Note: the PDK is modified. The flow below ran on IHP SG13G2 with a modified .lib file, in which the cells' delays, pin capacitances and power were randomly rescaled. The results are therefore not those of the original IHP SG13G2. The other PDK files (.lef, .gds, wire RC) are unchanged.

==> config.mk <==
export PLATFORM = ihp-sg13g2
export DESIGN_NAME = i2s_frame_ctrl
export DESIGN_NICKNAME = d
export VERILOG_FILES = /design/src/rtl/i2s_pkg.sv /design/src/rtl/i2s_lr_edge.sv /design/src/rtl/i2s_frame_ctrl.sv
export SDC_FILE = /design/constraint.sdc
export NUM_CORES = 1
export LEC_CHECK = 0
export ABC_AREA = 1
export BUFFER_PORTS_ARGS = -buffer_cell sg13g2_buf_2
export CAP_MARGIN = 20
export CORE_MARGIN = 30
export CORE_UTILIZATION = 35
export CTS_CLUSTER_DIAMETER = 80
export CTS_CLUSTER_SIZE = 6
export DETAILED_ROUTE_END_ITERATION = 10
export GPL_ROUTABILITY_DRIVEN = 0
export GPL_TIMING_DRIVEN = 0
export LIB_FILES = /design/modified/sg13g2_stdcell_typ_1p20V_25C.lib
export PLACE_DENSITY = 0.57
export SYNTH_ARGS = -nofsm -noshare
export SYNTH_HDL_FRONTEND = slang
export SYNTH_SLANG_ARGS = --single-unit
==> constraint.sdc <==
create_clock -name sclk -period 1.8 [get_ports sclk]
set_clock_uncertainty 0.1 [all_clocks]
set_input_delay 0.36 -clock sclk [delete_from_list [all_inputs] [get_ports sclk]]
set_output_delay 0.36 -clock sclk [all_outputs]
set_load 0.01 [all_outputs]
==> src/rtl/i2s_pkg.sv <==
// ============================================================================
// Module   : i2s_pkg
// Purpose  : Shared types, defaults and helpers for the I2S capture path.
// Revision : 1.0
// ============================================================================
`default_nettype none

package i2s_pkg;

    typedef enum logic [1:0] {
        IDLE  = 2'd0,
        SEEK  = 2'd1,
        LEFT  = 2'd2,
        RIGHT = 2'd3
    } state_t;

    localparam int c_DEF_BITSIZE   = 24;
    localparam int c_DEF_SLOT_BITS = 32;

    // Bits needed to hold values 0 .. value-1 (value >= 2).
    function automatic int clog2(input int value);
        int r;
        r = 0;
        for (int i = 0; i < 31; i++) begin
            if ((1 << i) < value) begin
                r = i + 1;
            end
        end
        return r;
    endfunction

endpackage

`default_nettype wire

==> src/rtl/i2s_lr_edge.sv <==
// ============================================================================
// Module   : i2s_lr_edge
// Purpose  : Registers lrclk and flags its rising/falling transitions.
// Revision : 1.0
// ============================================================================
`default_nettype none

module i2s_lr_edge (
    input  logic sclk,
    input  logic rst,
    input  logic i_lrclk,
    output logic o_rise,
    output logic o_fall,
    output logic o_edge
);

    logic r_lr_q;

    always_ff @(posedge sclk) begin
        if (rst) begin
            r_lr_q <= 1'b0;
        end else begin
            r_lr_q <= i_lrclk;
        end
    end

    assign o_rise = i_lrclk & ~r_lr_q;
    assign o_fall = ~i_lrclk & r_lr_q;
    assign o_edge = i_lrclk ^ r_lr_q;

endmodule

`default_nettype wire

==> src/rtl/i2s_frame_ctrl.sv <==
// ============================================================================
// Module   : i2s_frame_ctrl
// Purpose  : Locks to I2S framing, checks slot lengths, emits L/R sample pairs.
// Revision : 1.0
// ============================================================================
`default_nettype none

module i2s_frame_ctrl
    import i2s_pkg::*;
#(
    parameter int BITSIZE   = c_DEF_BITSIZE,
    parameter int SLOT_BITS = c_DEF_SLOT_BITS
) (
    input  logic               sclk,
    input  logic               rst,
    input  logic               enable,
    input  logic               lrclk,
    input  logic               sdata,
    output logic [BITSIZE-1:0] left_chan,
    output logic [BITSIZE-1:0] right_chan,
    output logic               sample_valid,
    output logic               locked,
    output logic               frame_err,
    output logic [7:0]         err_count
);

    localparam int              c_CW   = clog2(SLOT_BITS);
    localparam logic [c_CW-1:0] c_LAST = c_CW'(SLOT_BITS - 1);

    logic w_rise;
    logic w_fall;
    logic w_edge;

    logic [c_CW-1:0]    r_cnt;
    logic [BITSIZE-1:0] r_shift;
    logic [BITSIZE-1:0] r_left_hold;
    logic [BITSIZE-1:0] r_left_chan;
    logic [BITSIZE-1:0] r_right_chan;
    logic               r_sample_valid;
    logic               r_locked;
    logic               r_frame_err;
    logic [7:0]         r_err_count;
    state_t             r_state;

    logic               w_capture;
    logic               w_slot_end;
    logic               w_overrun;
    logic               w_fault;
    logic [BITSIZE-1:0] w_shift_nxt;
    logic [BITSIZE-1:0] w_word;

    i2s_lr_edge u_lr_edge (
        .sclk    (sclk),
        .rst     (rst),
        .i_lrclk (lrclk),
        .o_rise  (w_rise),
        .o_fall  (w_fall),
        .o_edge  (w_edge)
    );

    // cnt equals the bit index of the sdata sampled this cycle.
    assign w_capture  = (32'(r_cnt) < 32'(BITSIZE));
    assign w_slot_end = (r_cnt == c_LAST);
    assign w_overrun  = !w_edge && w_slot_end;

    generate
        if (BITSIZE == 1) begin : g_shift_1
            assign w_shift_nxt = sdata;
        end else begin : g_shift_n
            assign w_shift_nxt = {r_shift[BITSIZE-2:0], sdata};
        end
    endgenerate

    // The closing edge-cycle may still carry the LSB when the slot is full width.
    assign w_word = w_capture ? w_shift_nxt : r_shift;

    assign w_fault = ((r_state == LEFT)  && ((w_rise && !w_slot_end) || w_overrun)) ||
                     ((r_state == RIGHT) && ((w_fall && !w_slot_end) || w_overrun));

    always_ff @(posedge sclk) begin
        if (rst) begin
            r_cnt   <= '0;
            r_shift <= '0;
        end else begin
            r_cnt <= w_edge ? '0 : r_cnt + 1'b1;
            if (w_capture) begin
                r_shift <= w_shift_nxt;
            end
        end
    end

    always_ff @(posedge sclk) begin
        if (rst) begin
            r_state        <= IDLE;
            r_left_hold    <= '0;
            r_left_chan    <= '0;
            r_right_chan   <= '0;
            r_sample_valid <= 1'b0;
            r_frame_err    <= 1'b0;
            r_locked       <= 1'b0;
            r_err_count    <= 8'd0;
        end else begin
            r_sample_valid <= 1'b0;
            r_frame_err    <= 1'b0;
            if (!enable) begin
                r_state  <= IDLE;
                r_locked <= 1'b0;
            end else if (w_fault) begin
                r_state     <= SEEK;
                r_locked    <= 1'b0;
                r_frame_err <= 1'b1;
                if (r_err_count != 8'hFF) begin
                    r_err_count <= r_err_count + 8'd1;
                end
            end else begin
                case (r_state)
                    IDLE: begin
                        r_state  <= SEEK;
                        r_locked <= 1'b0;
                    end
                    SEEK: begin
                        if (w_fall) begin
                            r_state  <= LEFT;
                            r_locked <= 1'b1;
                        end
                    end
                    LEFT: begin
                        if (w_rise) begin
                            r_left_hold <= w_word;
                            r_state     <= RIGHT;
                        end
                    end
                    RIGHT: begin
                        if (w_fall) begin
                            r_left_chan    <= r_left_hold;
                            r_right_chan   <= w_word;
                            r_sample_valid <= 1'b1;
                            r_state        <= LEFT;
                        end
                    end
                endcase
            end
        end
    end

    assign left_chan    = r_left_chan;
    assign right_chan   = r_right_chan;
    assign sample_valid = r_sample_valid;
    assign locked       = r_locked;
    assign frame_err    = r_frame_err;
    assign err_count    = r_err_count;

endmodule

`default_nettype wire

==> ihp-sg13g2_excerpts/config.mk <==
# Some lines of ihp-sg13g2/config.mk
# A value set with ?= is a default, which the design's own settings replace.
export DONT_USE_CELLS += \
sg13g2_lgcp_1 \
sg13g2_sighold \
sg13g2_slgcp_1 \
sg13g2_dfrbp_2
export CORE_MARGIN ?= 17.5
export PLACE_DENSITY ?= 0.65
export MIN_ROUTING_LAYER    ?= Metal2
export MAX_ROUTING_LAYER    ?= Metal5
==> ihp-sg13g2_excerpts/tech.lef <==
# Some lines of ihp-sg13g2/lef/sg13g2_tech.lef
LAYER Metal2
  TYPE ROUTING ;
  DIRECTION VERTICAL ;
  PITCH 0.48 ;
  WIDTH 0.20 ;
END Metal2
LAYER Metal3
  TYPE ROUTING ;
  DIRECTION HORIZONTAL ;
  PITCH 0.42 ;
  WIDTH 0.20 ;
END Metal3
LAYER Metal4
  TYPE ROUTING ;
  DIRECTION VERTICAL ;
  PITCH 0.48 ;
  WIDTH 0.20 ;
END Metal4
LAYER Metal5
  TYPE ROUTING ;
  DIRECTION HORIZONTAL ;
  PITCH 0.42 ;
  WIDTH 0.20 ;
END Metal5
# Some lines of ihp-sg13g2/lef/sg13g2_stdcell.lef
SITE CoreSite
  CLASS CORE ;
  SIZE 0.48 BY 3.78 ;
END CoreSite
==> ihp-sg13g2_excerpts/setRC.tcl <==
# Some lines of ihp-sg13g2/setRC.tcl
# kohm/um and pF/um, for estimates until the routed wires are extracted.
set_layer_rc -layer Metal2 -resistance 2.53519E-03 -capacitance 1.69121E-04
set_layer_rc -layer Metal3 -resistance 1.54329E-03 -capacitance 1.82832E-04
set_layer_rc -layer Metal4 -resistance 6.31424E-04 -capacitance 1.66454E-04
set_layer_rc -layer Metal5 -resistance 6.84051E-04 -capacitance 8.57431E-05
set_wire_rc -signal -resistance 2.07259E-03 -capacitance 1.73072E-04
set_wire_rc -clock -resistance 2.48603E-03 -capacitance 1.44812E-04
==> ihp-sg13g2_excerpts/modified/cells.lib <==
/* modified .lib: these are not the original PDK's values */
/* An excerpt, not the whole library; the values are the modified ones that the flow read. It holds,
   for a selection of cell families, the type with the most total area after synthesis of run 1.
   Some cells of the worst setup path after layout of run 1 are included. Some of that path's arcs
   have their delay table, with only the index points near the path's slews and loads. Further
   tables are examples, with their first few index points only. Other cells, attributes and tables
   are omitted. */
/* /design/modified/sg13g2_stdcell_typ_1p20V_25C.lib (modified) */
library (sg13g2_stdcell_typ_1p20V_25C) {
  delay_model : table_lookup;
  capacitive_load_unit (1,pf);
  leakage_power_unit : "1pW";
  time_unit : "1ns";
  voltage_unit : "1V";
  input_threshold_pct_fall : 50;
  input_threshold_pct_rise : 50;
  nom_voltage : 1.2;
  output_threshold_pct_fall : 50;
  output_threshold_pct_rise : 50;
  slew_lower_threshold_pct_fall : 20;
  slew_lower_threshold_pct_rise : 20;
  slew_upper_threshold_pct_fall : 80;
  slew_upper_threshold_pct_rise : 80;
  power_lut_template (POWER_7x7ds1) {
    variable_1 : input_transition_time;
    variable_2 : total_output_net_capacitance;
  }
  lu_table_template (TIMING_DELAY_7x7ds1) {
    variable_1 : input_net_transition;
    variable_2 : total_output_net_capacitance;
  }
  power_lut_template (passive_POWER_7x1ds1) {
    variable_1 : input_transition_time;
  }
  cell (sg13g2_a21o_1) {
    area : 12.7008;
    cell_leakage_power : 164.628;
    pin (X) {
      direction : "output";
      function : "((A1*A2)+B1)";
      max_capacitance : 0.3;
      timing () {
        related_pin : "A1";
        timing_sense : positive_unate;
        timing_type : combinational;
        cell_rise (TIMING_DELAY_7x7ds1) {
          index_1 ("0.0186, 0.0966");
          index_2 ("0.001, 0.0234, 0.039");
          values ( \
            "0.0815764, 0.152975, 0.197428", \
            "0.117809, 0.189334, 0.233766" \
          );
        }
      }
    }
    pin (A1) {
      direction : "input";
      capacitance : 0.00385896;
      rise_capacitance : 0.00384817;
      fall_capacitance : 0.00386977;
    }
    pin (A2) {
      direction : "input";
      capacitance : 0.00398642;
      rise_capacitance : 0.00404897;
      fall_capacitance : 0.00392386;
    }
    pin (B1) {
      direction : "input";
      capacitance : 0.00373691;
      rise_capacitance : 0.00382826;
      fall_capacitance : 0.00364558;
    }
  }
  cell (sg13g2_and3_1) {
    area : 12.7008;
    cell_leakage_power : 228.793;
    pin (X) {
      direction : "output";
      function : "(A*B*C)";
      max_capacitance : 0.3;
      timing () {
        related_pin : "A";
        timing_sense : positive_unate;
        timing_type : combinational;
        cell_rise (TIMING_DELAY_7x7ds1) {
          index_1 ("0.0186, 0.0966, 0.174");
          index_2 ("0.001, 0.0234, 0.039");
          values ( \
            "0.0764153, 0.140682, 0.17805", \
            "0.103445, 0.168145, 0.205759", \
            "0.123122, 0.189127, 0.226759" \
          );
        }
      }
    }
    pin (A) {
      direction : "input";
      capacitance : 0.00316965;
      rise_capacitance : 0.00316075;
      fall_capacitance : 0.00317854;
    }
    pin (B) {
      direction : "input";
      capacitance : 0.00314301;
      rise_capacitance : 0.00319566;
      fall_capacitance : 0.00309036;
    }
    pin (C) {
      direction : "input";
      capacitance : 0.0031531;
      rise_capacitance : 0.00322076;
      fall_capacitance : 0.00308544;
    }
  }
  cell (sg13g2_buf_1) {
    area : 7.2576;
    cell_leakage_power : 179.817;
    pin (X) {
      direction : "output";
      function : "A";
      max_capacitance : 0.3;
    }
    pin (A) {
      direction : "input";
      capacitance : 0.002535;
      rise_capacitance : 0.00256786;
      fall_capacitance : 0.00250214;
    }
  }
  cell (sg13g2_buf_4) {
    area : 14.5152;
    pin (X) {
      direction : "output";
      function : "A";
      max_capacitance : 1.2;
      timing () {
        related_pin : "A";
        timing_sense : positive_unate;
        timing_type : combinational;
        cell_rise (TIMING_DELAY_7x7ds1) {
          index_1 ("0.0186, 0.0966, 0.174");
          index_2 ("0.001, 0.0936");
          values ( \
            "0.0609419, 0.125966", \
            "0.0968033, 0.162844", \
            "0.122179, 0.190347" \
          );
        }
      }
    }
    pin (A) {
      direction : "input";
      capacitance : 0.00414641;
      rise_capacitance : 0.0043223;
      fall_capacitance : 0.00397052;
    }
  }
  cell (sg13g2_dfrbpq_1) {
    area : 48.9888;
    cell_leakage_power : 505.411;
    pin (Q) {
      direction : "output";
      function : "IQ";
      max_capacitance : 0.3;
    }
    pin (CLK) {
      direction : "input";
      capacitance : 0.00288047;
      rise_capacitance : 0.00308812;
      fall_capacitance : 0.0026382;
      internal_power () {
        rise_power (passive_POWER_7x1ds1) {
          index_1 ("0.0186, 0.0966, 0.174");
          values ( \
            "0.00751182, 0.00724914, 0.00726709" \
          );
        }
      }
    }
    pin (D) {
      direction : "input";
      capacitance : 0.0014764;
      rise_capacitance : 0.00146591;
      fall_capacitance : 0.00148691;
    }
    pin (RESET_B) {
      direction : "input";
      capacitance : 0.00529013;
      rise_capacitance : 0.00530045;
      fall_capacitance : 0.00528152;
    }
    ff (IQ,IQN) {
      clear : "RESET_B'";
      clocked_on : "CLK";
      next_state : "D";
    }
  }
  cell (sg13g2_dfrbpq_2) {
    area : 50.8032;
    pin (Q) {
      direction : "output";
      function : "IQ";
      max_capacitance : 0.6;
      timing () {
        related_pin : "CLK";
        timing_sense : non_unate;
        timing_type : rising_edge;
        cell_rise (TIMING_DELAY_7x7ds1) {
          index_1 ("0.0186, 0.0966");
          index_2 ("0.001, 0.0468");
          values ( \
            "0.217723, 0.311019", \
            "0.266536, 0.359821" \
          );
        }
      }
    }
    pin (CLK) {
      direction : "input";
      capacitance : 0.00289022;
      rise_capacitance : 0.00309823;
      fall_capacitance : 0.00264754;
    }
    pin (D) {
      direction : "input";
      capacitance : 0.00148021;
      rise_capacitance : 0.00146986;
      fall_capacitance : 0.00149057;
    }
    pin (RESET_B) {
      direction : "input";
      capacitance : 0.00533595;
      rise_capacitance : 0.00534672;
      fall_capacitance : 0.00532697;
    }
    ff (IQ,IQN) {
      clear : "RESET_B'";
      clocked_on : "CLK";
      next_state : "D";
    }
  }
  cell (sg13g2_inv_1) {
    area : 5.4432;
    cell_leakage_power : 56.7029;
    pin (Y) {
      direction : "output";
      function : "!(A)";
      max_capacitance : 0.3;
      internal_power () {
        related_pin : "A";
        rise_power (POWER_7x7ds1) {
          index_1 ("0.0186, 0.0966");
          index_2 ("0.001, 0.0234");
          values ( \
            "0.00170057, 0.00218683", \
            "0.00170007, 0.00191615" \
          );
        }
      }
    }
    pin (A) {
      direction : "input";
      capacitance : 0.00286745;
      rise_capacitance : 0.0029192;
      fall_capacitance : 0.00281571;
    }
  }
  cell (sg13g2_inv_2) {
    area : 7.2576;
    pin (Y) {
      direction : "output";
      function : "!(A)";
      max_capacitance : 0.6;
      timing () {
        related_pin : "A";
        timing_sense : negative_unate;
        timing_type : combinational;
        cell_rise (TIMING_DELAY_7x7ds1) {
          index_1 ("0.0186, 0.0966");
          index_2 ("0.001, 0.0468");
          values ( \
            "0.0191335, 0.0902032", \
            "0.0360199, 0.135586" \
          );
        }
      }
    }
    pin (A) {
      direction : "input";
      capacitance : 0.00567488;
      rise_capacitance : 0.0057764;
      fall_capacitance : 0.00557335;
    }
  }
  cell (sg13g2_mux2_1) {
    area : 18.144;
    cell_leakage_power : 224.168;
    pin (X) {
      direction : "output";
      function : "(!S*A0)+(S*A1)";
      max_capacitance : 0.3;
      timing () {
        related_pin : "A0";
        timing_sense : positive_unate;
        timing_type : combinational;
        cell_rise (TIMING_DELAY_7x7ds1) {
          index_1 ("0.0186, 0.0966");
          index_2 ("0.001, 0.0234, 0.039");
          values ( \
            "0.087094, 0.164946, 0.213881", \
            "0.126244, 0.204463, 0.253504" \
          );
        }
      }
    }
    pin (A0) {
      direction : "input";
      capacitance : 0.00328105;
      rise_capacitance : 0.00333115;
      fall_capacitance : 0.00323093;
    }
    pin (A1) {
      direction : "input";
      capacitance : 0.00340384;
      rise_capacitance : 0.00345374;
      fall_capacitance : 0.00335394;
    }
    pin (S) {
      direction : "input";
      capacitance : 0.00595937;
      rise_capacitance : 0.00601398;
      fall_capacitance : 0.00590476;
    }
  }
  cell (sg13g2_nand2_2) {
    area : 10.8864;
    cell_leakage_power : 229.651;
    pin (Y) {
      direction : "output";
      function : "!(A*B)";
      max_capacitance : 0.6;
      timing () {
        related_pin : "B";
        timing_sense : negative_unate;
        timing_type : combinational;
        cell_fall (TIMING_DELAY_7x7ds1) {
          index_1 ("0.0186, 0.0966");
          index_2 ("0.001, 0.0468");
          values ( \
            "0.0452787, 0.1798", \
            "0.0774299, 0.229707" \
          );
        }
      }
    }
    pin (A) {
      direction : "input";
      capacitance : 0.00687769;
      rise_capacitance : 0.00699159;
      fall_capacitance : 0.00676381;
    }
    pin (B) {
      direction : "input";
      capacitance : 0.00702715;
      rise_capacitance : 0.00732134;
      fall_capacitance : 0.00673296;
    }
  }
  cell (sg13g2_nor3_1) {
    area : 9.072;
    cell_leakage_power : 114.101;
    pin (Y) {
      direction : "output";
      function : "!(A+B+C)";
      max_capacitance : 0.3;
      internal_power () {
        related_pin : "C";
        rise_power (POWER_7x7ds1) {
          index_1 ("0.0186, 0.0966, 0.174");
          index_2 ("0.001, 0.0234");
          values ( \
            "0.002871, 0.00318681", \
            "0.00274053, 0.00297946", \
            "0.00285435, 0.00292557" \
          );
        }
      }
    }
    pin (A) {
      direction : "input";
      capacitance : 0.00379383;
      rise_capacitance : 0.00374236;
      fall_capacitance : 0.00384529;
    }
    pin (B) {
      direction : "input";
      capacitance : 0.00380805;
      rise_capacitance : 0.00379594;
      fall_capacitance : 0.00382017;
    }
    pin (C) {
      direction : "input";
      capacitance : 0.00365244;
      rise_capacitance : 0.00374999;
      fall_capacitance : 0.00355489;
    }
  }
  cell (sg13g2_nor3_2) {
    area : 16.3296;
    pin (Y) {
      direction : "output";
      function : "!(A+B+C)";
      max_capacitance : 0.6;
      timing () {
        related_pin : "C";
        timing_sense : negative_unate;
        timing_type : combinational;
        cell_rise (TIMING_DELAY_7x7ds1) {
          index_1 ("0.0186, 0.0966");
          index_2 ("0.001, 0.0468");
          values ( \
            "0.0384273, 0.210427", \
            "0.0577077, 0.234756" \
          );
        }
      }
    }
    pin (A) {
      direction : "input";
      capacitance : 0.00725721;
      rise_capacitance : 0.00717433;
      fall_capacitance : 0.00734009;
    }
    pin (B) {
      direction : "input";
      capacitance : 0.00724727;
      rise_capacitance : 0.00724519;
      fall_capacitance : 0.00724933;
    }
    pin (C) {
      direction : "input";
      capacitance : 0.00702053;
      rise_capacitance : 0.00723637;
      fall_capacitance : 0.00680468;
    }
  }
  cell (sg13g2_tiehi) {
    area : 7.2576;
    cell_leakage_power : 54.0015;
    pin (L_HI) {
      direction : "output";
      function : "1";
    }
  }
  cell (sg13g2_xnor2_1) {
    area : 14.5152;
    cell_leakage_power : 181.133;
    pin (Y) {
      direction : "output";
      function : "!(A^B)";
      max_capacitance : 0.3;
      timing () {
        related_pin : "A";
        timing_sense : non_unate;
        timing_type : combinational;
        cell_rise (TIMING_DELAY_7x7ds1) {
          index_1 ("0.0186, 0.0966");
          index_2 ("0.001, 0.0234, 0.039");
          values ( \
            "0.0565719, 0.193872, 0.287401", \
            "0.0852153, 0.227326, 0.321234" \
          );
        }
      }
    }
    pin (A) {
      direction : "input";
      capacitance : 0.00736454;
      rise_capacitance : 0.00740802;
      fall_capacitance : 0.00732107;
    }
    pin (B) {
      direction : "input";
      capacitance : 0.00666569;
      rise_capacitance : 0.00669359;
      fall_capacitance : 0.00663778;
    }
  }
}
The following results are with the modified .lib, not the original.
Use of the excerpt's cells after synthesis of run 1
{"lib_cell": "dfrbpq_1", "n": 115, "total_area_um2": 5633.7}
{"lib_cell": "nor3_1", "n": 138, "total_area_um2": 1251.9}
{"lib_cell": "inv_1", "n": 102, "total_area_um2": 555.2}
{"lib_cell": "nor3_2", "n": 24, "total_area_um2": 391.9}
{"lib_cell": "mux2_1", "n": 19, "total_area_um2": 344.7}
{"lib_cell": "buf_1", "n": 22, "total_area_um2": 159.7}
{"lib_cell": "xnor2_1", "n": 6, "total_area_um2": 87.1}
{"lib_cell": "a21o_1", "n": 3, "total_area_um2": 38.1}
{"lib_cell": "nand2_2", "n": 3, "total_area_um2": 32.7}
{"lib_cell": "buf_4", "n": 1, "total_area_um2": 14.5}
{"lib_cell": "and3_1", "n": 1, "total_area_um2": 12.7}
{"lib_cell": "inv_2", "n": 1, "total_area_um2": 7.3}
{"lib_cell": "tiehi", "n": 1, "total_area_um2": 7.3}
{"lib_cell": "types not in the excerpt (14)", "n": 179, "total_area_um2": 1749.0}
{"lib_cell": "total", "n": 615, "total_area_um2": 10285.8}

Worst setup path after layout of run 1, arc by arc
Extracted parasitics: loads include the wires, and delays are computed at the effective capacitance, not at the whole load.
{"block": "layout_path_start", "path_type": "register to register", "launch_clk_at_ns": 0.3210}
{"lib_cell": "dfrbpq_2", "arc": "CLK->Q", "edges": "rise->rise", "wire_delay_in_ns": 0.0000, "input_slew_ns": 0.0199, "fanout": 3, "load_cap_pF": 0.0203, "arc_delay_ns": 0.2578, "out_arrival_ns": 0.5787}
{"lib_cell": "nand2_2", "arc": "B->Y", "edges": "rise->fall", "wire_delay_in_ns": 0.0003, "input_slew_ns": 0.0695, "fanout": 2, "load_cap_pF": 0.0088, "arc_delay_ns": 0.0911, "out_arrival_ns": 0.6701}
{"lib_cell": "buf_4", "arc": "A->X", "edges": "fall->fall", "wire_delay_in_ns": 0.0001, "input_slew_ns": 0.0639, "fanout": 8, "load_cap_pF": 0.0654, "arc_delay_ns": 0.1101, "out_arrival_ns": 0.7803}
{"lib_cell": "nor3_2", "arc": "C->Y", "edges": "fall->rise", "wire_delay_in_ns": 0.0014, "input_slew_ns": 0.0558, "fanout": 3, "load_cap_pF": 0.0144, "arc_delay_ns": 0.0987, "out_arrival_ns": 0.8804}
{"lib_cell": "buf_2", "arc": "A->X", "edges": "rise->rise", "wire_delay_in_ns": 0.0002, "input_slew_ns": 0.1037, "fanout": 1, "load_cap_pF": 0.0094, "arc_delay_ns": 0.0935, "out_arrival_ns": 0.9742}
{"lib_cell": "nor2b_2", "arc": "A->Y", "edges": "rise->fall", "wire_delay_in_ns": 0.0001, "input_slew_ns": 0.0289, "fanout": 2, "load_cap_pF": 0.0129, "arc_delay_ns": 0.0316, "out_arrival_ns": 1.0058}
{"lib_cell": "nor3_2", "arc": "A->Y", "edges": "fall->rise", "wire_delay_in_ns": 0.0001, "input_slew_ns": 0.0307, "fanout": 2, "load_cap_pF": 0.0146, "arc_delay_ns": 0.1115, "out_arrival_ns": 1.1174}
{"lib_cell": "nor3_2", "arc": "B->Y", "edges": "rise->fall", "wire_delay_in_ns": 0.0002, "input_slew_ns": 0.1035, "fanout": 1, "load_cap_pF": 0.0064, "arc_delay_ns": 0.0524, "out_arrival_ns": 1.1700}
{"lib_cell": "inv_2", "arc": "A->Y", "edges": "fall->rise", "wire_delay_in_ns": 0.0001, "input_slew_ns": 0.0380, "fanout": 2, "load_cap_pF": 0.0176, "arc_delay_ns": 0.0516, "out_arrival_ns": 1.2216}
{"lib_cell": "buf_8", "arc": "A->X", "edges": "rise->rise", "wire_delay_in_ns": 0.0001, "input_slew_ns": 0.0479, "fanout": 3, "load_cap_pF": 0.0322, "arc_delay_ns": 0.0706, "out_arrival_ns": 1.2924}
{"lib_cell": "buf_4", "arc": "A->X", "edges": "rise->rise", "wire_delay_in_ns": 0.0002, "input_slew_ns": 0.0256, "fanout": 8, "load_cap_pF": 0.0568, "arc_delay_ns": 0.1024, "out_arrival_ns": 1.3950}
{"lib_cell": "buf_2", "arc": "A->X", "edges": "rise->rise", "wire_delay_in_ns": 0.0018, "input_slew_ns": 0.0612, "fanout": 3, "load_cap_pF": 0.0181, "arc_delay_ns": 0.0885, "out_arrival_ns": 1.4852}
{"lib_cell": "buf_2", "arc": "A->X", "edges": "rise->rise", "wire_delay_in_ns": 0.0000, "input_slew_ns": 0.0414, "fanout": 8, "load_cap_pF": 0.0629, "arc_delay_ns": 0.1368, "out_arrival_ns": 1.6221}
{"lib_cell": "nor3_1", "arc": "C->Y", "edges": "rise->fall", "wire_delay_in_ns": 0.0014, "input_slew_ns": 0.1156, "fanout": 1, "load_cap_pF": 0.0092, "arc_delay_ns": 0.0654, "out_arrival_ns": 1.6889}
{"lib_cell": "nor3_2", "arc": "C->Y", "edges": "fall->rise", "wire_delay_in_ns": 0.0001, "input_slew_ns": 0.0601, "fanout": 1, "load_cap_pF": 0.0021, "arc_delay_ns": 0.0529, "out_arrival_ns": 1.7420}
{"block": "layout_capture", "arrival_time_ns": 1.7420, "required_time_ns": 1.8585, "setup_slack_ns": 0.1165}

The following results are with the modified .lib, not the original.
==> flow_metrics.env, run 1 <==
export IMPL_status="finished with violations"
export IMPL_violations="fanout limit"
export IMPL_rows=45
export IMPL_pre_cts_slack_ns=-0.4544
export IMPL_synth_cell_types=27
export IMPL_viasPerCell=4.910
export IMPL_slowest_stage="dfrbpq_2"
export IMPL_finalNetCount=902
export IMPL_fin_crit_sh_pct=93.53
export IMPL_r2r_cells=14
export IMPL_first_pass_iters=4
export IMPL_synth_seq_cells=115
export IMPL_maxCapViolations=0
export IMPL_insertion_delay_ns=0.33
export IMPL_clkTransAtPathRegs_ns=0.02
export IMPL_critPathBufInv=7
export IMPL_num_vias=4458
export IMPL_layout_min_cycle_time_ns=1.683
export IMPL_p_sw_w=0.001230
export IMPL_fanout_violations=1
export IMPL_cp_top_family="buffers and inverters"
export IMPL_hp_class="input port to register"
export IMPL_crit_end="r_left_hold[8]$_SDFFE_PP0P_"
export IMPL_drive_gt1_share_pct=25.66
export IMPL_ff2ff_setup_slack_ns=0.12
export IMPL_synth_warnings=1
export IMPL_hold_viol_final=0
export IMPL_cts_path_max_buffers=3
export IMPL_final_area_mm2=0.01391
export IMPL_slew_viol_final=0
export IMPL_internal_power_w=0.004357
export IMPL_hold_ws_ns=0.1151
export IMPL_r2r_start="r_cnt[3]$_SDFF_PP0_"
export IMPL_ys_flop_type="dfrbpq_1"
export IMPL_clock_power_share_pct=55.1
export IMPL_synth_seq_area_share_pct=54.77
export IMPL_ctsHoldBuffers=0
export IMPL_io_pin_count=64
export IMPL_drt_wl_total_um=21090
export IMPL_syn_avg_cell_area_um2=16.72
export IMPL_max_freq_ghz=0.5940
export IMPL_setup_viol=0
export IMPL_die_x_um=231.4
export IMPL_crit_path_cell_trace="nand2_2 -> buf_4 -> nor3_2 -> buf_2 -> nor2b_2 -> nor3_2 -> nor3_2 -> inv_2 -> buf_8 -> buf_4 -> buf_2 -> buf_2 -> nor3_1 -> nor3_2"
export IMPL_diodes=0
export IMPL_max_vdd_ir_drop_mv=4.741
export IMPL_clock_sinks=115
export IMPL_num_fill_cells=1767
export IMPL_crit_top_cell="nor3_2"
export IMPL_swShare_pct=22.01
export IMPL_die_area_mm2=0.05356
export IMPL_place_area_mm2=0.01196
export IMPL_drtIter0Drc=160
export IMPL_routedWlPerCell_um=23.22
export IMPL_worstSetupStartpoint="r_cnt[3]$_SDFF_PP0_"
export IMPL_relSlewSlack_pct=89.44
export IMPL_crit_cells=14
export IMPL_drc=0
export IMPL_crit_fanout=8
export IMPL_yosysMostFrequentCell="nor3_1"
export IMPL_rsz0062_at_grt="true"
export IMPL_cts_root_buf="buf_8"
export IMPL_grt_usage_pct=5.278
export IMPL_critPathCaptureType="register"
export IMPL_start_util_pct=35.39
export IMPL_yosysTopAreaCellShare_pct=54.77
export IMPL_area_growth_pct=35.24
export IMPL_ant_nets=0
export IMPL_dp_cells=830
export IMPL_hpwl_um=16210
export IMPL_critPathLaunchType="register"
export IMPL_p_leak_nw=1016
export IMPL_power_frac_seq_pct=42.4
export IMPL_n_tap_cell=0
export IMPL_coreArea_mm2=0.02907
export IMPL_yosys_area_top_type="dfrbpq_1"
export IMPL_htreeDepth=5
export IMPL_finalNonFillerCells=908
export IMPL_gr_total_overflow=0
export IMPL_max_stage_delay_ns=0.26
export IMPL_cp_arrival_ns=1.74
export IMPL_grt_pass1_vias=4722
export IMPL_combPwrFrac_pct=2.4
export IMPL_worst_pin_slew_ns=0.2649
export IMPL_syn_inst=615
export IMPL_port_buffers=62
export IMPL_grt_pass1_wl_um=31790
export IMPL_die_y_um=231.4
export IMPL_setup_ws_ns=0.1165
export IMPL_r2r_end="r_left_hold[8]$_SDFFE_PP0P_"
export IMPL_synthTopCellsByCount="nor3_1 (138), dfrbpq_1 (115), inv_1 (102)"
export IMPL_pwr_density_cell_mw_per_mm2=401.7
export IMPL_syn_area_mm2=0.01029
export IMPL_numCtsBuffers=49
export IMPL_antenna_found_initial=0
export IMPL_grt_max_degree=17
export IMPL_tritoncts="done"
export IMPL_critPathRequiredTime_ns=1.86
export IMPL_synthTopCellsByArea="dfrbpq_1 (55%), nor3_1 (12%), nor2b_1 (6.6%)"
export IMPL_crit_type="register to register"
## state kept, by name, summed over array words and instances (netlist names)
| name | cells |
|---|---|
| left_chan | 24 |
| r_left_hold | 24 |
| r_shift | 24 |
| right_chan | 24 |
| err_count | 8 |
| r_cnt | 5 |
| r_state | 2 |
| frame_err | 1 |
| locked | 1 |
| sample_valid | 1 |
| u_lr_edge.r_lr_q | 1 |
## through the flow
stage	power, W	utilization [%]	setup TNS, ns
finish	0.005588	47.86	0
global route	0.005796	47.86	-0.01168
CTS	0.005625	47.32	0
detailed placement	0.002515	41.14	-17.73
global placement	0.002503	40.17	-5.732
floorplan	0.002476	-	0
## metal layers
metal   GRT usage, %  routed length, um  up-vias
Metal5             0                  0        -
Metal4             0                252        0
Metal3         9.378              10160       33
Metal2         11.97              10680     1902
Metal1             -                  -     2523
## worst min-delay path by stage
| stage | slack (ns) | endpoint | cells past startpoint | startpoint |
|---|---|---|---|---|
| 2_1_floorplan | 0.24 | r_cnt[2]$_SDFF_PP0_ | 2 | r_cnt[2]$_SDFF_PP0_ |
| 3_3_place_gp | 0.25 | r_cnt[2]$_SDFF_PP0_ | 2 | r_cnt[2]$_SDFF_PP0_ |
| 3_5_place_dp | 0.27 | r_cnt[0]$_SDFF_PP0_ | 1 | r_cnt[0]$_SDFF_PP0_ |
| 4_1_cts | 0.1 | u_lr_edge.r_lr_q$_SDFF_PP0_ | 3 | lrclk |
| 5_1_grt | 0.11 | u_lr_edge.r_lr_q$_SDFF_PP0_ | 3 | lrclk |
| 6_report | 0.12 | u_lr_edge.r_lr_q$_SDFF_PP0_ | 3 | lrclk |
## cell type report
class | instances | area (um2) | area share (%)
Buffer | 37 | 373.8 | 2.687
Clock buffer | 62 | 1622 | 11.66
Inverter | 104 | 573.4 | 4.122
Multi-Input combinational cell | 358 | 3799 | 27.31
Sequential cell | 115 | 5639 | 40.54
Tie cell | 115 | 834.6 | 6.000
Timing Repair Buffer | 117 | 1069 | 7.682
## worst min-delay path, cell delays in order
cell and delay, ns:
buf_2 0.06, inv_1 0.05, nor2_1 0.03
## power groups by stage
| stage | logic (W) | registers [W] | clock network [W] |
|---|---|---|---|
| global route | 0.000154 | 0.00237 | 0.00327 |
| CTS | 0.000132 | 0.00237 | 0.00312 |
| detailed placement | 0.000129 | 0.00239 | 0 |
| global placement | 0.000117 | 0.00239 | 0 |
| floorplan | 0.0000904 | 0.00239 | 0 |
| finish | 0.000137 | 0.00237 | 0.00308 |
## repair_timing
item | CTS | global route
endpoints found under the setup margin | 81 | 62
pin swaps | 7 | 9
setup buffers | 11 | 5
resized for setup | 19 | 22
## cell families (layout without fill, tap and decap cells)
kind of cell	after synthesis	after routing	share of synthesized area, %
AOI/OAI and AO/OA	8	8	0.8287
other	1	115	0.07056
DFF	115	115	54.77
xor gates and xnor gates	6	6	0.8467
and+or+nand+nor	325	325	30.92
muxes	19	19	3.352
buffers and inverters	141	320	9.208
## cell usage in the layout (no fill, tap or decap), drive strengths merged
cell and instances:
buf 216, nor3 162, tiehi 115, dfrbpq 115
inv 104, nor2b 96, nor2 48, mux2 19
nor4 10, xnor2 6, nand2 6, a21oi 4
a21o 3, and3 1, and2 1, nand3 1
a22oi 1
Note: power is estimated with default switching activity, not from simulation.
==> run 2: changes to the inputs <==
- PLACE_DENSITY: 0.57 -> 0.58
- SYNTH_HIERARCHICAL: not set -> 1
- clock period: 1.8 -> 2.2 ns (I/O delays scaled with it)
The following results are with the modified .lib, not the original.
==> run 2 against run 1 <==
Compared with the run above: the run still ends with fanout limit unresolved; clock-buffer cell count unchanged; first-iteration DRC count is 57% higher; combinational power down 45%; die area fell by 6.6%; utilization down 0.29 points; clock power shrank 19%; highest routed layer is now Metal5.
==> flow_metrics.env, run 2 <==
export IMPL_status="finished with violations"
export IMPL_violations="fanout limit"
export IMPL_final_area_mm2=0.01262
export IMPL_yosys_area_top_type="dfrbpq_1"
export IMPL_cts_path_max_buffers=3
export IMPL_num_vias=4277
export IMPL_grt_max_degree=17
export IMPL_synth_warnings=4
export IMPL_port_buffers=63
export IMPL_rsz0062_at_grt="false"
export IMPL_fin_crit_sh_pct=88.14
export IMPL_first_pass_iters=4
export IMPL_synth_cell_types=24
export IMPL_p_leak_nw=928.9
export IMPL_fanout_violations=1
export IMPL_ys_flop_type="dfrbpq_1"
export IMPL_place_area_mm2=0.01100
export IMPL_tritoncts="done"
export IMPL_seqCellArea_mm2=0.005634
export IMPL_crit_fanout=8
export IMPL_pwr_density_cell_mw_per_mm2=357.2
export IMPL_gr_total_overflow=0
export IMPL_num_fill_cells=1608
export IMPL_relSlewSlack_pct=87.99
export IMPL_drc=0
export IMPL_grt_pass1_vias=4457
export IMPL_max_freq_ghz=0.5157
export IMPL_hold_ws_ns=0.1381
export IMPL_multi_input_area_mm2=0.003079
export IMPL_synth_seq_area_share_pct=60.07
export IMPL_critPathBufInv=5
export IMPL_setup_viol=0
export IMPL_critPathLaunchType="register"
export IMPL_die_x_um=223.7
export IMPL_total_power_w=0.004508
export IMPL_maxCapViolations=0
export IMPL_die_area_mm2=0.05004
export IMPL_hold_viol_final=0
export IMPL_clock_sinks=115
export IMPL_insertion_delay_ns=0.32
export IMPL_drive_gt1_share_pct=16.69
export IMPL_syn_inst=588
export IMPL_critPathCaptureType="register"
export IMPL_n_tap_cell=0
export IMPL_layout_min_cycle_time_ns=1.939
export IMPL_hpwl_um=15250
export IMPL_drtIter0Drc=252
export IMPL_synthTopCellsByCount="nor2_1 (190), dfrbpq_1 (115), nor3_1 (93)"
export IMPL_rows=43
export IMPL_area_growth_pct=34.55
export IMPL_final_setup_tns_ns=0
export IMPL_slew_viol_final=0
export IMPL_hp_class="input port to register"
export IMPL_routedWlPerCell_um=22.25
export IMPL_grt_usage_pct=5.217
export IMPL_diodes=0
export IMPL_finalNetCount=851
export IMPL_syn_area_mm2=0.009379
export IMPL_crit_path_cell_trace="nand2_2 -> nor3_1 -> nor2_1 -> nor2_2 -> inv_2 -> nor3_2 -> buf_2 -> buf_1 -> buf_4 -> buf_2 -> nor2_1 -> nor3_1"
export IMPL_ant_nets=0
export IMPL_ctsHoldBuffers=0
export IMPL_cts_root_buf="buf_8"
export IMPL_coreArea_mm2=0.02653
export IMPL_final_common_cell="nor2_1"
export IMPL_yosysMostFrequentCell="nor2_1"
export IMPL_htreeDepth=5
export IMPL_grt_pass1_wl_um=29740
export IMPL_die_y_um=223.7
export IMPL_clkTransAtPathRegs_ns=0.02
export IMPL_synth_seq_cells=115
export IMPL_slowest_stage="dfrbpq_1"
export IMPL_yosysTopAreaCellShare_pct=60.07
export IMPL_max_stage_delay_ns=0.27
export IMPL_layout_common_cells="nor2_1 (190), dfrbpq_1 (115), tiehi (115)"
export IMPL_antenna_found_initial=0
export IMPL_setup_ws_ns=0.2608
export IMPL_syn_avg_cell_area_um2=15.95
export IMPL_synthTopCellsByArea="dfrbpq_1 (60%), nor2_1 (15%), nor3_1 (9.0%)"
export IMPL_start_util_pct=35.36
export IMPL_critPathRequiredTime_ns=2.25
export IMPL_numCtsBuffers=49
export IMPL_crit_type="register to register"
export IMPL_max_vdd_ir_drop_mv=6.756
export IMPL_worst_pin_slew_ns=0.3011
export IMPL_cp_arrival_ns=1.99
export IMPL_io_pin_count=64
export IMPL_pre_cts_slack_ns=0.01811
export IMPL_cp_top_family="simple AND/OR/NAND/NOR gates"
export IMPL_drt_wl_total_um=19070
export IMPL_viasPerCell=4.991
-- run 2: logic make-up after synthesis --
group | share of synthesized area, %
flip-flops | 60.07
XOR/XNOR | 0.9286
AO/OA/AOI/OAI | 2.727
other | 0.1548
AND/OR/NAND/NOR | 29.17
buffers and inverters | 6.945
-- run 2: per-layer routing --
| layer | vias up | global-route usage [%] | wire (um) |
|---|---|---|---|
| Metal1 | 2349 | - | - |
| Metal2 | 1872 | 13.40 | 10450 |
| Metal3 | 54 | 8.040 | 8198 |
| Metal4 | 2 | 0 | 412 |
| Metal5 | - | 0 | 7 |
-- run 2: layout make-up --
type | count | share of cell area, %
buffer | 33 | 2.142
inverter | 69 | 3.019
multi-input combinational | 369 | 24.40
timing repair buffer | 94 | 6.326
clock buffer | 62 | 12.85
tie | 115 | 6.614
sequential | 115 | 44.64
-- run 2: repair_timing --
action	CTS	global route
setup buffers	0	0
resized for setup	0	1
setup endpoints to repair	0	1
-- run 2: where the power goes --
group          total [W]  switching, W  internal [W]
combinational  0.0000756     0.0000623     0.0000133
clock            0.00249      0.000884       0.00161
sequential       0.00194    0.00000389       0.00194
total            0.00451      0.000950       0.00356
-- run 2: stage by stage --
step / std cells / utilization [%]
3_3_place_gp: 764 / 40.60
4_1_cts: 857 / 47.57
6_report: 857 / 47.57
5_1_grt: 857 / 47.57
2_1_floorplan: 701 / -
3_5_place_dp: 795 / 41.45
-- run 2: worst reg2reg max path: cells and delay by family, from the launching register on --
kind | cells | stage delay [ns]
buf+inv | 5 | 0.61
flops | 1 | 0.27
simple gates | 7 | 0.79
-- run 2: path summary, 6_finish.rpt --
check,depth (start not counted),from,slack [ns],to
max reg2reg,12,r_cnt[3]$_SDFF_PP0_,0.26,right_chan[7]$_SDFFE_PP0P_
max,12,r_cnt[3]$_SDFF_PP0_,0.26,right_chan[7]$_SDFFE_PP0P_
min,2,rst,0.14,u_lr_edge/r_lr_q$_SDFF_PP0_
min reg2reg,2,r_left_hold[21]$_SDFFE_PP0P_,0.26,left_chan[21]$_SDFFE_PP0P_
==> run 3: changes to the inputs <==
- ABC_AREA: 1 -> not set
- TNS_END_PERCENT: not set -> 20
The following results are with the modified .lib, not the original.
==> run 3 against run 2 <==
Compared with the run above: critical endpoint is now r_left_hold[11]$_SDFFE_PP0P_; clock-buffer cell count did not move; global-route usage hardly changed; the run still ends with fanout limit unresolved; cell count shrank 14%; largest power group unchanged; via count is 12% lower; area after synthesis fell by 2.8%; largest cell class unchanged; flip-flop and latch count unchanged; non-clock buffer count is 1 lower.
==> flow_metrics.env, run 3 <==
export IMPL_status="finished with violations"
export IMPL_violations="fanout limit"
export IMPL_die_x_um=221.4
export IMPL_setup_viol=0
export IMPL_max_vdd_ir_drop_mv=9.604
export IMPL_num_fill_cells=1483
export IMPL_synth_compound_gate_area_share_pct=8.682
export IMPL_tritoncts="done"
export IMPL_cts_resized=0
export IMPL_use_metal4_pct=0
export IMPL_cts_root_buf="buf_8"
export IMPL_diodes=0
export IMPL_r2r_cells=9
export IMPL_synthTopCellsByCount="dfrbpq_1 (115), nand2_1 (54), o21ai_1 (52)"
export IMPL_multi_input_area_mm2=0.003034
export IMPL_final_area_mm2=0.01236
export IMPL_antenna_found_initial=0
export IMPL_hpwl_um=14550
export IMPL_drtIter0Drc=173
export IMPL_coreArea_mm2=0.02553
export IMPL_min_delay_path_depth=2
export IMPL_ctsHoldBuffers=0
export IMPL_die_y_um=221.4
export IMPL_layout_common_cells="dfrbpq_1 (115), tiehi (115), buf_2 (89)"
export IMPL_synth_warnings=4
export IMPL_htreeDepth=5
export IMPL_ys_flop_type="dfrbpq_1"
export IMPL_syn_inst=468
export IMPL_slew_viol_final=0
export IMPL_hold_viol_final=0
export IMPL_fanout_violations=1
export IMPL_viasPerCell=5.126
export IMPL_grt_util_metal3_pct=8.005
export IMPL_layout_min_cycle_time_ns=1.916
export IMPL_worst_pin_slew_ns=0.5031
export IMPL_num_vias=3783
export IMPL_maxCapViolations=0
export IMPL_synth_seq_area_share_pct=61.83
export IMPL_clkTransAtPathRegs_ns=0.02
export IMPL_rows=42
export IMPL_synthSimpleGateAreaFrac_pct=18.56
export IMPL_synth_xor_area_share_pct=1.274
export IMPL_routedWlPerCell_um=25.33
export IMPL_drc=0
export IMPL_grt_usage_pct=5.235
export IMPL_start_util_pct=35.69
export IMPL_cts_path_max_buffers=3
export IMPL_area_growth_pct=35.62
export IMPL_clock_sinks=115
export IMPL_place_area_mm2=0.01072
export IMPL_yosysMostFrequentCell="dfrbpq_1"
export IMPL_critPathCaptureType="register"
export IMPL_first_pass_iters=4
export IMPL_insertion_delay_ns=0.33
export IMPL_crit_type="register to register"
export IMPL_pwr_density_cell_mw_per_mm2=366.9
export IMPL_grt_max_degree=17
export IMPL_finalNonFillerCells=738
export IMPL_metal2_usage_pct=13.52
export IMPL_syn_avg_cell_area_um2=19.47
export IMPL_die_area_mm2=0.04900
export IMPL_n_tap_cell=0
export IMPL_dp_cells=674
export IMPL_gr_total_overflow=0
export IMPL_critPathRequiredTime_ns=2.23
export IMPL_final_setup_tns_ns=0
export IMPL_grt_pass1_wl_um=28130
export IMPL_max_freq_ghz=0.5220
export IMPL_hp_class="input port to register"
export IMPL_finalNetCount=732
export IMPL_port_buffers=63
export IMPL_synth_seq_cells=115
export IMPL_yosys_area_top_type="dfrbpq_1"
export IMPL_drive_gt1_share_pct=19.92
export IMPL_fin_crit_sh_pct=87.08
export IMPL_p_leak_nw=891.7
export IMPL_critPathLaunchType="register"
export IMPL_rsz0062_at_grt="false"
export IMPL_numCtsBuffers=49
export IMPL_busiest_layer="Metal2"
export IMPL_drt_wl_total_um=18690
export IMPL_syn_area_mm2=0.009112
export IMPL_seqCellArea_mm2=0.005634
export IMPL_synthTopCellsByArea="dfrbpq_1 (62%), nand3b_1 (6.8%), o21ai_1 (5.2%)"
export IMPL_relSlewSlack_pct=79.93
export IMPL_cp_arrival_ns=1.95
export IMPL_synth_cell_types=29
export IMPL_synth_comb_area_leader="simple AND/OR/NAND/NOR gates"
export IMPL_grt_pass1_vias=4024
export IMPL_synth_mux_area_share_pct=4.779
export IMPL_crit_fanout=8
export IMPL_io_pin_count=64
export IMPL_yosysTopAreaCellShare_pct=61.83
export IMPL_ant_nets=0
[run 3: cell count changes after synthesis, moves of 8 or more]
cell | before | now
o21ai_1 | 0 | 52
nand2b_1 | 0 | 24
nand3b_1 | 0 | 49
and2_1 | 25 | 3
buf_1 | 25 | 14
mux2_1 | 0 | 24
nor3_1 | 93 | 9
inv_1 | 66 | 28
nor2_1 | 190 | 9
nand2_1 | 3 | 54
nor2b_1 | 14 | 6
buf_2 | 5 | 13
[run 3: layout make-up]
class                           count  area share, %
Timing Repair Buffer               95          6.504
Buffer                             31          2.246
Inverter                           28          1.233
Sequential cell                   115          45.59
Multi-Input combinational cell    292          24.55
Tie cell                          115          6.754
Clock buffer                       62          13.13
[run 3: metrics by stage]
stage / power (W) / util [%] / hold slack (ns) / worst slack, ns
final: 0.004534 / 48.41 / 0.1789 / 0.2842
after global routing: 0.004697 / 48.41 / 0.1575 / 0.1256
after CTS: 0.004561 / 48.35 / 0.1657 / 0.1694
after detailed placement: 0.002043 / 42.00 / 0.2773 / 0.01025
after global placement: 0.002035 / 41.14 / 0.2522 / 0.2630
after floorplan: 0.002017 / - / 0.2585 / 0.5470
[run 3: metal layers]
layer | wire length (um) | up-vias
Metal1 | - | 2105
Metal2 | 10700 | 1612
Metal3 | 7657 | 62
Metal4 | 321 | 4
Metal5 | 9 | -
[run 3: worst max-delay path, cell delays in order, from the launching register on]
cell	delay (ns)
dfrbpq_1	0.31
nand3_1	0.29
nor2_2	0.12
nand4_1	0.18
buf_1	0.12
buf_4	0.08
buf_1	0.13
buf_4	0.10
buf_1	0.15
o21ai_1	0.14
[run 3: worst paths after layout]
kind                             endpoint  slack (ns)                 from
min reg2reg           locked$_SDFFE_PP0P_        0.28  locked$_SDFFE_PP0P_
max          r_left_hold[11]$_SDFFE_PP0P_        0.28  r_cnt[0]$_SDFF_PP0_
min           u_lr_edge/r_lr_q$_SDFF_PP0_        0.18                  rst
max reg2reg  r_left_hold[11]$_SDFFE_PP0P_        0.28  r_cnt[0]$_SDFF_PP0_
[run 3: cell families after synthesis]
group,count (synthesis)
AO/OA/AOI/OAI,86
other,2
AND/OR/NAND/NOR,174
buffers and inverters,59
XOR/XNOR,8
multiplexers,24
flip-flops,115
[run 3: where the power goes]
| group | switching (W) | total, W | internal, W |
|---|---|---|---|
| Clock | 0.000894 | 0.00250 | 0.00161 |
| Sequential | 0.00000499 | 0.00194 | 0.00194 |
| Combinational | 0.0000636 | 0.0000923 | 0.0000286 |
| Total | 0.000962 | 0.00453 | 0.00357 |
[run 3: timing repair]
| action | in CTS | in global routing |
|---|---|---|
| setup buffers | 0 | 2 |
| hold endpoints to repair | 0 | 0 |
| endpoints found under the setup margin | 0 | 6 |
